`config.mk`:
```
export PLATFORM = ihp-sg13g2
export DESIGN_NAME = writeback_select
export DESIGN_NICKNAME = d
export VERILOG_FILES = /design/src/rtl/cpu_pkg.sv /design/src/rtl/load_formatter.sv /design/src/rtl/writeback_select.sv
export SDC_FILE = /design/constraint.sdc
export NUM_CORES = 1
export LEC_CHECK = 0
export BUFFER_PORTS_ARGS = -buffer_cell sg13g2_buf_2
export CORE_AREA = 20 20 134 137
export DETAILED_ROUTE_END_ITERATION = 16
export DIE_AREA = 0 0 154 157
export PLACE_DENSITY_LB_ADDON = 0.15
export SYNTH_ARGS = -nofsm -noshare
export SYNTH_HDL_FRONTEND = slang
export SYNTH_SLANG_ARGS = --single-unit
```
`constraint.sdc`:
```
create_clock -name clk -period 1.25 [get_ports clk]
set_input_delay 0.0625 -clock clk [delete_from_list [all_inputs] [get_ports clk]]
set_output_delay 0.0625 -clock clk [all_outputs]
set_load 0.02 [all_outputs]
```
`src/rtl/cpu_pkg.sv`:
```
// Shared constants for the MIPS datapath.
// Load-size encodings and the datapath width.
package cpu_pkg;

    localparam int DATA_W = 32;

    localparam logic [1:0] LS_WORD = 2'b00;
    localparam logic [1:0] LS_HALF = 2'b01;
    localparam logic [1:0] LS_BYTE = 2'b10;

endpackage

```
`src/rtl/load_formatter.sv`:
```
// Load data formatter: picks the byte/half lane and extends it.
// Little-endian lanes; size 2'b11 behaves as a word load.
module load_formatter
    import cpu_pkg::*;
(
    input  logic [DATA_W-1:0] read_data,
    input  logic [1:0]        off,
    input  logic [1:0]        load_size,
    input  logic              load_unsigned,
    output logic [DATA_W-1:0] load_fmt
);

    logic [7:0]  byte_lane;
    logic [15:0] half_lane;
    logic        ext_bit;

    always_comb begin
        byte_lane = read_data[7:0];
        case (off)
            2'd0: byte_lane = read_data[7:0];
            2'd1: byte_lane = read_data[15:8];
            2'd2: byte_lane = read_data[23:16];
            2'd3: byte_lane = read_data[31:24];
            default: byte_lane = read_data[7:0];
        endcase
    end

    // off[0] is deliberately ignored for halfwords.
    assign half_lane = off[1] ? read_data[31:16] : read_data[15:0];

    always_comb begin
        load_fmt = read_data;
        ext_bit  = 1'b0;
        case (load_size)
            LS_HALF: begin
                ext_bit  = ~load_unsigned & half_lane[15];
                load_fmt = {{16{ext_bit}}, half_lane};
            end
            LS_BYTE: begin
                ext_bit  = ~load_unsigned & byte_lane[7];
                load_fmt = {{24{ext_bit}}, byte_lane};
            end
            default: load_fmt = read_data;
        endcase
    end

endmodule

```
`src/rtl/writeback_select.sv`:
```
// Write-back source select with a registered trace copy.
// WriteData_reg is combinational and feeds the register file directly.
module writeback_select #(
    parameter int DATA_W = cpu_pkg::DATA_W
) (
    input  logic              clk,
    input  logic              reset,
    input  logic [DATA_W-1:0] read_data,
    input  logic [DATA_W-1:0] ALU_result,
    input  logic              memtoreg,
    input  logic              link,
    input  logic [DATA_W-1:0] pc_plus4,
    input  logic [1:0]        load_size,
    input  logic              load_unsigned,
    input  logic              valid_in,
    output logic [DATA_W-1:0] WriteData_reg,
    output logic [DATA_W-1:0] wb_data_q,
    output logic              wb_valid_q
);

    logic [DATA_W-1:0] load_fmt;
    logic [DATA_W-1:0] wb_data_d;
    logic              wb_valid_d;

    load_formatter u_fmt (
        .read_data     (read_data),
        .off           (ALU_result[1:0]),
        .load_size     (load_size),
        .load_unsigned (load_unsigned),
        .load_fmt      (load_fmt)
    );

    // if/else chain keeps unknowns on unselected sources out of the result.
    always_comb begin
        if (link) begin
            WriteData_reg = pc_plus4;
        end else if (memtoreg) begin
            WriteData_reg = load_fmt;
        end else begin
            WriteData_reg = ALU_result;
        end
    end

    always_comb begin
        wb_data_d  = WriteData_reg;
        wb_valid_d = valid_in;
        if (reset) begin
            wb_data_d  = '0;
            wb_valid_d = 1'b0;
        end
    end

    always_ff @(posedge clk) begin
        wb_data_q  <= wb_data_d;
        wb_valid_q <= wb_valid_d;
    end

endmodule

```
# Word-level counts from Yosys, hierarchy flattened

Cells that the tools add are included.

Input bits: 104
Latch bits: 0
Output and inout bits: 65
Memory bits (writable): 0
Register bits: 33
ROM bits: 0
Memories: 0

Reductions and logical operators: 1
Div/mod/pow operators: 0
Bitwise operators: 3
Add/subtract/negate cells: 0
Order comparisons: 0
Shifts and indexed selects: 0
Equality and inequality tests: 5
Multiplexer cells: 5
$mul: 0

Operators by type and width:

| operator                                                        | number |
|---|---|
| 32-bit two-way mux                                              | 2 |
| 32-bit one-hot mux with 2 select lines                          | 1 |
| 8-bit one-hot mux with 4 select lines                           | 1 |
| 16-bit two-way mux                                              | 1 |
| 2-bit == test, second input constant                            | 3 |
| 2-bit by 1-bit == test with 1-bit output, second input constant | 2 |
| 1-bit bitwise AND                                               | 2 |
| 2-bit zero test                                                 | 1 |
| 1-bit inverter                                                  | 1 |

# Logic depth before layout (Yosys ltp)

Gate-level depths: netlist (run 1).

Depth in word-level cells: 6
Depth in mapped cells: 8
Mapped depth without buffers: 5

# Modules after synthesis

Synthesis (run 1) repeated with hierarchy kept, for this count alone.

Cells, all modules: 279
Area total of the unflattened synthesis: 4751.3 um^2

Modules (own cells, without submodules):

| module           | area an instance (um^2) | cells each | instances |
|---|---|---|---|
| writeback_select | 3347.6                  | 143        | 1 |
| load_formatter   | 1403.7                  | 136        | 1 |

# Worst setup path after synthesis (run 1)

OpenSTA, ideal clock, no wires.

Kind: input to output
Start: in load_size[0]
End: out WriteData_reg[10]
Slack: 286 ps
Stages on the path: 7
Arrival time: 902 ps
Cell sequence: buf_8 > nand3b_1 > buf_2 > nand2b_2 > a21oi_2 > nor4_1 > nor3_1

Longest elaborated chain between the ends: 4

RTL lines:

| item                                                                      | RTL line               | RTL |
|---|---|---|
| start, declared                                                           | writeback_select.sv:13 | `input logic [1:0] load_size,` |
| 2-bit == test or 2-bit by 1-bit == test with 1-bit output (tied branches) | load_formatter.sv:34   | `case (load_size)` |
| 32-bit one-hot mux with 2 select lines (*)                                | load_formatter.sv:34   |  |
| 32-bit two-way mux (*)                                                    | writeback_select.sv:37 | `end else if (memtoreg) begin` |
| 32-bit two-way mux (*)                                                    | writeback_select.sv:35 | `if (link) begin` |
| end, declared                                                             | writeback_select.sv:16 | `output logic [DATA_W-1:0] WriteData_reg,` |

Mark *: on every way between the ends. The rest lies on a longest branch, timed or not.

# Worst setup path after layout (run 1)

Start: in load_size[1]
End: out WriteData_reg[10]

The elaborated chain is that of the path after synthesis.

==> results of run 1 <==
power by group through the flow:
| stage | combinational [mW] | clock (mW) | sequential, mW |
|---|---|---|---|
| 4_1_cts | 0.778 | 0.602 | 1.52 |
| 5_1_grt | 0.846 | 0.649 | 1.53 |
| 3_5_place_dp | 0.774 | 0 | 1.54 |
| 2_1_floorplan | 0.361 | 0 | 1.58 |
| 6_report | 0.776 | 0.583 | 1.52 |
| 3_3_place_gp | 0.763 | 0 | 1.54 |
tightest hold or removal path: cells and delay by family:
family	cells	cell delay, ns
AOI/OAI and AO/OA	1	0.07
buffers and inverters	1	0.06
and+or+nand+nor	1	0.05
kinds of logic after synthesis:
| kind of cell | after synthesis |
|---|---|
| AO/OA/AOI/OAI | 102 |
| other | 1 |
| AND/OR/NAND/NOR | 137 |
| flip-flops | 33 |
| buffers and inverters | 40 |
| multiplexers | 10 |
worst min path at each step:
stage	start	to	slack [ns]	depth (start not counted)
3_5_place_dp	valid_in	wb_valid_q	0.22	2
6_report	pc_plus4[26]	wb_data_q[26]	0.04	3
2_1_floorplan	valid_in	wb_valid_q	0.15	1
4_1_cts	reset	wb_data_q[28]	0.03	2
3_3_place_gp	valid_in	wb_valid_q	0.22	2
5_1_grt	reset	wb_data_q[24]	0.03	2
final cells by class:
type / instances / area (um^2)
Fill cell: 841 / 6360
Multi-Input combinational cell: 249 / 2530
Timing Repair Buffer: 217 / 1930
Sequential cell: 33 / 1620
Tie cell: 33 / 240
Clock buffer: 9 / 131
Inverter: 11 / 59.9
Clock inverter: 7 / 38.1
synth_stat cells (3+ instances only):
| library cell | instances |
|---|---|
| a21oi_1 | 10 |
| a221oi_1 | 24 |
| a22oi_1 | 34 |
| and2_1 | 8 |
| buf_1 | 21 |
| buf_2 | 5 |
| dfrbpq_1 | 33 |
| inv_1 | 11 |
| mux2_1 | 10 |
| nand2_1 | 25 |
| nand2b_1 | 15 |
| nand3_1 | 25 |
| nor2_1 | 17 |
| nor2b_1 | 3 |
| nor3_1 | 23 |
| nor4_1 | 15 |
| o21ai_1 | 32 |
sequential cells by signal, summed over array words and instances (netlist names):
register    cells
wb_data_q      32
wb_valid_q      1
layer usage:
metal	vias up	GRT usage, %	share of wire [%]
Metal1	1679	-	-
Metal2	1462	22.5	52
Metal3	83	14.5	45
Metal4	0	0	3.1
Metal5	-	0	0
timing repair:
item	CTS	global route
endpoints found under the hold margin	1	0
hold buffers	1	0
gates resized for setup	0	1
setup endpoints to repair	0	7
metrics by stage:
step | utilization, % | cell area [um^2] | cells | hold WS (ns)
6_report | 50.7 | 6540 | 559 | 0.0395
5_1_grt | 50.7 | 6540 | 559 | 0.0344
4_1_cts | 50.7 | 6540 | 559 | 0.0304
3_5_place_dp | 49.3 | 6360 | 542 | 0.220
3_3_place_gp | 49.3 | 6360 | 542 | 0.217
2_1_floorplan | - | 4690 | 355 | 0.153
==> summary.txt, run 1 <==
Outcome: complete, no violations
Compound-Gate Fraction of Synth Area: 25.3%
Antenna Cells: 0
Initial antenna violation count: 0
CP Capture Point: WriteData_reg[10]
Row count: 30
Critical Path Start: load_size[1]
Vias in the first global route: 3393
Wire length on Metal3: 7320 um
Pre-CTS setup slack: 0.0327 ns
Largest family of logic cells by synthesized area: simple AND/OR/NAND/NOR gates
Most frequent cells in the layout: buf_2 (175), buf_1 (38), a22oi_1 (34)
Yosys warning total: 1
# Taps: 0
Die X: 154 um
CTS tree: built
DP Wirelength: 13800 um
Max VDD drop: 5.47 mV
Net Sw Frac: 26.5%
H-tree depth: 3
Pleak: 423 nW
Reg clk slew, reported paths: 0.05 ns
Die Height: 157 um
CP startpoint kind: input port
Net Sw Power: 0.764 mW
Synth unique cells: 26
Top cell type's share of synthesized area: 36.3%
PwrDens: 441 nW/um^2
DR vias/cell: 5.77
Worst-margin pin slew: 0.220 ns
Clock power frac: 20.2%
Multiplexer area fraction after synthesis: 4.07%
Final setup fails: 0
Hold Path Class: in2reg
Critical-path cell list: buf_2 > nor2b_1 > nand3_1 > a21oi_2 > nor4_1 > nor3_1 > buf_2
Int Power: 2.12 mW
Fin Setup TNS: 0 ns
Fin crit share: 91.9%
Cell family with most CP delay: simple AND/OR/NAND/NOR gates
Share of layout cells above drive strength 1: 34.5%
Full die area: 24200 um^2
Worst-path fanout max: 8
Fin. max-slew vios: 0
#FFs+latches synth: 33
Post-layout net count: 658
Post-synthesis cell area: 4460 um^2
Final ANT Viol Nets: 0
Crit path buffers/inverters: 2
Overall routing resource usage: 8.98%
WP depth: 7
Final hold vios: 0
Wl on Metal2: 8530 um
Crit end category: output pin
Pre-antenna DRT Iters: 4
First-pass GRT wire length: 23500 um
PnR worst setup slack: 0.101 ns
RSZ-0062 raised after global routing: false
Leading area contributor after synthesis: dfrbpq_1
Reg power frac: 52.8%
Core ar.: 12900 um^2
Longest Clk Path Bufs: 2
Xor/xnor share of the synthesized area: 0%
Post-DR wirelength/cell: 29.3 um
Routed vias: 3224
Number of port buffers: 168
Max_slew headroom: 91.2%
Total power draw: 2.88 mW
I/O pins: 169
Synth top area cells: dfrbpq_1 (36%), a22oi_1 (8.3%), a221oi_1 (7.8%)
Seq/Total Area, Yosys: 36.3%
Critical Path RT: 1.19 ns
Ys flop type: dfrbpq_1
Worst path slowest cell: a21oi_2
Clk root buf: buf_4
Crit path time final: 1.15 ns
Pin count of the biggest net entering global routing: 9
Worst Path Class, Setup: in2out
Max Clk Rate: 870 MHz
Max-fanout violation count: 0
DRC: 0
Most common cell after layout, fill and taps aside: buf_2
Critical path data arrival time: 1.09 ns
Crit path top cell by count: buf_2
Post-Syn Area per Cell: 13.8 um^2
Simple-gate share of the synthesized area: 27.3%
P&R area growth vs syn: 46.7%
Routed wl Metal4: 513 um
Routed WL: 16400 um
TritonCTS Buffers: 9
GPL Wtd Cong: 0.581
Max stage delay on crit path: 0.23 ns
Mapped Cells: 323
Initial DRC Count: 169
CTS sink cnt: 33
Initial core utilization: 34.6%
Final global-route overflow total: 0
Post-CTS Setup Bufs: 0
Comb pwr share: 26.9%
Max-Cap Viols: 0
Power figures use the tool's default switching activity.
==> run 2, diff against run 1 <==
--- a/config.mk
+++ b/config.mk
@@ -5,10 +5,11 @@
 export SDC_FILE = /design/constraint.sdc
 export NUM_CORES = 1
 export LEC_CHECK = 0
+export ABC_AREA = 1
 export BUFFER_PORTS_ARGS = -buffer_cell sg13g2_buf_2
-export CORE_AREA = 20 20 134 137
+export CORE_AREA = 20 20 137 140
 export DETAILED_ROUTE_END_ITERATION = 16
-export DIE_AREA = 0 0 154 157
+export DIE_AREA = 0 0 157 160
 export PLACE_DENSITY_LB_ADDON = 0.15
 export SYNTH_ARGS = -nofsm -noshare
 export SYNTH_HDL_FRONTEND = slang
==> run 2 against run 1 <==
- sequential power is essentially flat
- global-route usage fell by 0.90 points
- via count fell by 8.7%
- first-iteration DRC count fell by 8.9%
- synthesized area increased by 4.3%
- combinational power is 5.5% lower
- clock power is 1% higher
- routed wire length is 7.3% lower
- sequential share of layout area down 0.24 points
- critical path depth is 4 higher
- die area grew 3.9%
- final cell count grew 8.8%
- critical path type unchanged
- largest power group unchanged
==> summary.txt, run 2 <==
Hold depth: 3 (unchanged)
P&R area growth vs syn: 42.1%
Most frequent cells in the layout: buf_2 (172), nand2_1 (107), inv_1 (40)
CTS tree: built
Core ar.: 13700 um^2 (+5.9%)
Worst-margin pin slew: 0.345 ns (+0.125 ns)
Comb pwr share: 25.8% (-1.1 points)
Max-Cap Viols: 0 (unchanged)
WHS: 0.0226 ns (-0.0169 ns)
Final Non-Filler Cells: 608 (+8.8%)
First-pass GRT wire length: 21900 um (-6.7%)
Row count: 31 (+3.3%)
Pre-antenna DRT Iters: 4 (unchanged)
Number of port buffers: 168 (unchanged)
Full die area: 25100 um^2 (+3.9%)
Max reg flops: 32 (unchanged)
Post-Syn Area per Cell: 12.2 um^2 (-12%)
Pin count of the biggest net entering global routing: 9 (unchanged)
Initial antenna violation count: 0 (unchanged)
Worst-path fanout max: 7 (-1)
# Taps: 0 (unchanged)
I/O pins: 169 (unchanged)
Reg with most FFs: wb_data_q
Critical Path RT: 1.19 ns (about the same)
Reg power frac: 53.4% (+0.6 points)
H-tree depth: 3 (unchanged)
Post-synthesis cell area: 4650 um^2 (+4.3%)
Hold path start: pc_plus4[4]
Synth unique cells: 27 (+3.8%)
Initial DRC Count: 154 (-8.9%)
Die Height: 160 um (+1.9%)
Crit path time final: 1.15 ns (-0.00345 ns)
PnR worst setup slack: 0.105 ns (+0.00345 ns)
Net Sw Frac: 26.4% (-0.048 points)
Fin Setup TNS: 0 ns (unchanged)
Overall routing resource usage: 8.07% (-0.90 points)
Fin. max-slew vios: 0 (unchanged)
Worst Path Class, Setup: in2out
Pleak: 461 nW (+8.9%)
Share of layout cells above drive strength 1: 39.3% (+4.8 points)
Biggest regs: wb_data_q: 32 flops, wb_valid_q: 1 flops
Post-DR wirelength/cell: 24.9 um (-15%)
RSZ-0062 raised after global routing: false
DR vias/cell: 4.84 (-16%)
Yosys warning total: 1 (unchanged)
Max Clk Rate: 873 MHz (+0.30%)
Net Sw Power: 0.751 mW (-1.7%)
Fin crit share: 91.6% (-0.28 points)
Most frequent cell after synthesis: nand2_1
Final global-route overflow total: 0 (unchanged)
Hold Path Class: in2reg
#FFs+latches synth: 33 (unchanged)
Int Power: 2.09 mW (-1.5%)
Critical path data arrival time: 1.08 ns (about the same)
Vias in the first global route: 3118 (-8.1%)
TritonCTS Buffers: 9 (unchanged)
Clock power frac: 20.8% (+0.6 points)
Routed WL: 15200 um (-7.3%)
Reg clk slew, reported paths: 0.04 ns (about the same)
Final setup fails: 0 (unchanged)
PwrDens: 430 nW/um^2 (-2.5%)
GPL Wtd Cong: 0.552 (-5.0%)
Crit end category: output pin
DRC: 0 (unchanged)
Antenna Cells: 0 (unchanged)
Final hold vios: 0 (unchanged)
Outcome: complete, no violations
Final Util: 48.3% (-2.4 points)
CTS sink cnt: 33 (unchanged)
Die X: 157 um (+1.9%)
DP Wirelength: 13100 um (-5.0%)
CP startpoint kind: input port
Total power draw: 2.84 mW (-1.5%)
Ys flop type: dfrbpq_1
Pre-CTS setup slack: 0.106 ns (+0.0734 ns)
Mapped Cells: 381 (+18%)
Post-synth top cells: nand2_1 (107), a21oi_1 (33), dfrbpq_1 (33), inv_1 (33), nor2_1 (30)
DP Cell Count: 590 (+8.9%)
Post-CTS Resized: 0 (unchanged)
Top cell type's share of synthesized area: 34.8% (-1.5 points)
Routed vias: 2944 (-8.7%)
Final ANT Viol Nets: 0 (unchanged)
Max VDD drop: 5.73 mV (+4.8%)
Max_slew headroom: 86.2% (-5.0 points)
Placed inst area: 6410 um^2 (+0.80%)
Seq/Total Area, Yosys: 34.8% (-1.5 points)
Most common cell after layout, fill and taps aside: buf_2
Final instance area: 6610 um^2 (+1.0%)
Leading area contributor after synthesis: dfrbpq_1
Initial core utilization: 34.0% (-0.55 points)
Longest Clk Path Bufs: 2 (unchanged)
Synth top area cells: dfrbpq_1 (35%), nand2_1 (17%), a21oi_1 (6.4%)
Clk root buf: buf_4
Max-fanout violation count: 0 (unchanged)
Post-layout net count: 707 (+7.4%)
Worst Hold End: wb_data_q[4]
[run 2: worst max path at each step]
stage	from	endpoint
floorplan	load_size[0]	wb_data_q[27]
global placement	ALU_result[1]	WriteData_reg[24]
detailed placement	ALU_result[1]	WriteData_reg[29]
CTS	ALU_result[1]	WriteData_reg[28]
global route	ALU_result[1]	WriteData_reg[28]
finish	ALU_result[1]	WriteData_reg[29]
[run 2: metal layers]
| layer | vias up | wire [um] | part of all wire [%] | GRT usage, % |
|---|---|---|---|---|
| Metal5 | - | 6 | 0.040 | 0 |
| Metal4 | 2 | 371 | 2.4 | 0 |
| Metal3 | 73 | 6510 | 43 | 12.6 |
| Metal2 | 1211 | 8280 | 55 | 20.5 |
| Metal1 | 1658 | - | - | - |
[run 2: final cells by class]
type	count	area [um^2]
fillers	938	7060
multi-input cells	289	2580
repair buffers	199	1780
flip-flops and latches	33	1620
tie cells	33	240
inverters	38	223
clock buffers	9	131
clock inverters	7	38.1
[run 2: repair_timing]
item,4_1_cts,5_1_grt
hold endpoints to repair,1,1
hold buffers,1,1
setup buffers,0,0
[run 2: logic make-up (layout without fill, tap and decap cells)]
family | after synthesis | in the layout | share of synthesized area (%)
simple gates | 213 | 213 | 38.2
buf+inv | 58 | 253 | 9.64
xor+xnor | 1 | 1 | 0.312
flops | 33 | 33 | 34.8
other cells | 1 | 33 | 0.156
compound gates | 75 | 75 | 16.9
[run 2: critical path: stages]
cell and delay, ns:
buf_2 0.11, inv_4 0.06, nand2_2 0.04, nand3_1 0.09, nand4_1 0.08, buf_1 0.14
buf_1 0.17, nand3_1 0.12, nand2_2 0.06, nand2_1 0.05, buf_2 0.10
[run 2: power groups by stage]
stage | logic (mW) | registers, mW | clock network (mW)
floorplan | 0.370 | 1.58 | 0
global route | 0.808 | 1.52 | 0.662
CTS | 0.738 | 1.52 | 0.612
finish | 0.733 | 1.52 | 0.590
detailed placement | 0.734 | 1.53 | 0
global placement | 0.724 | 1.53 | 0
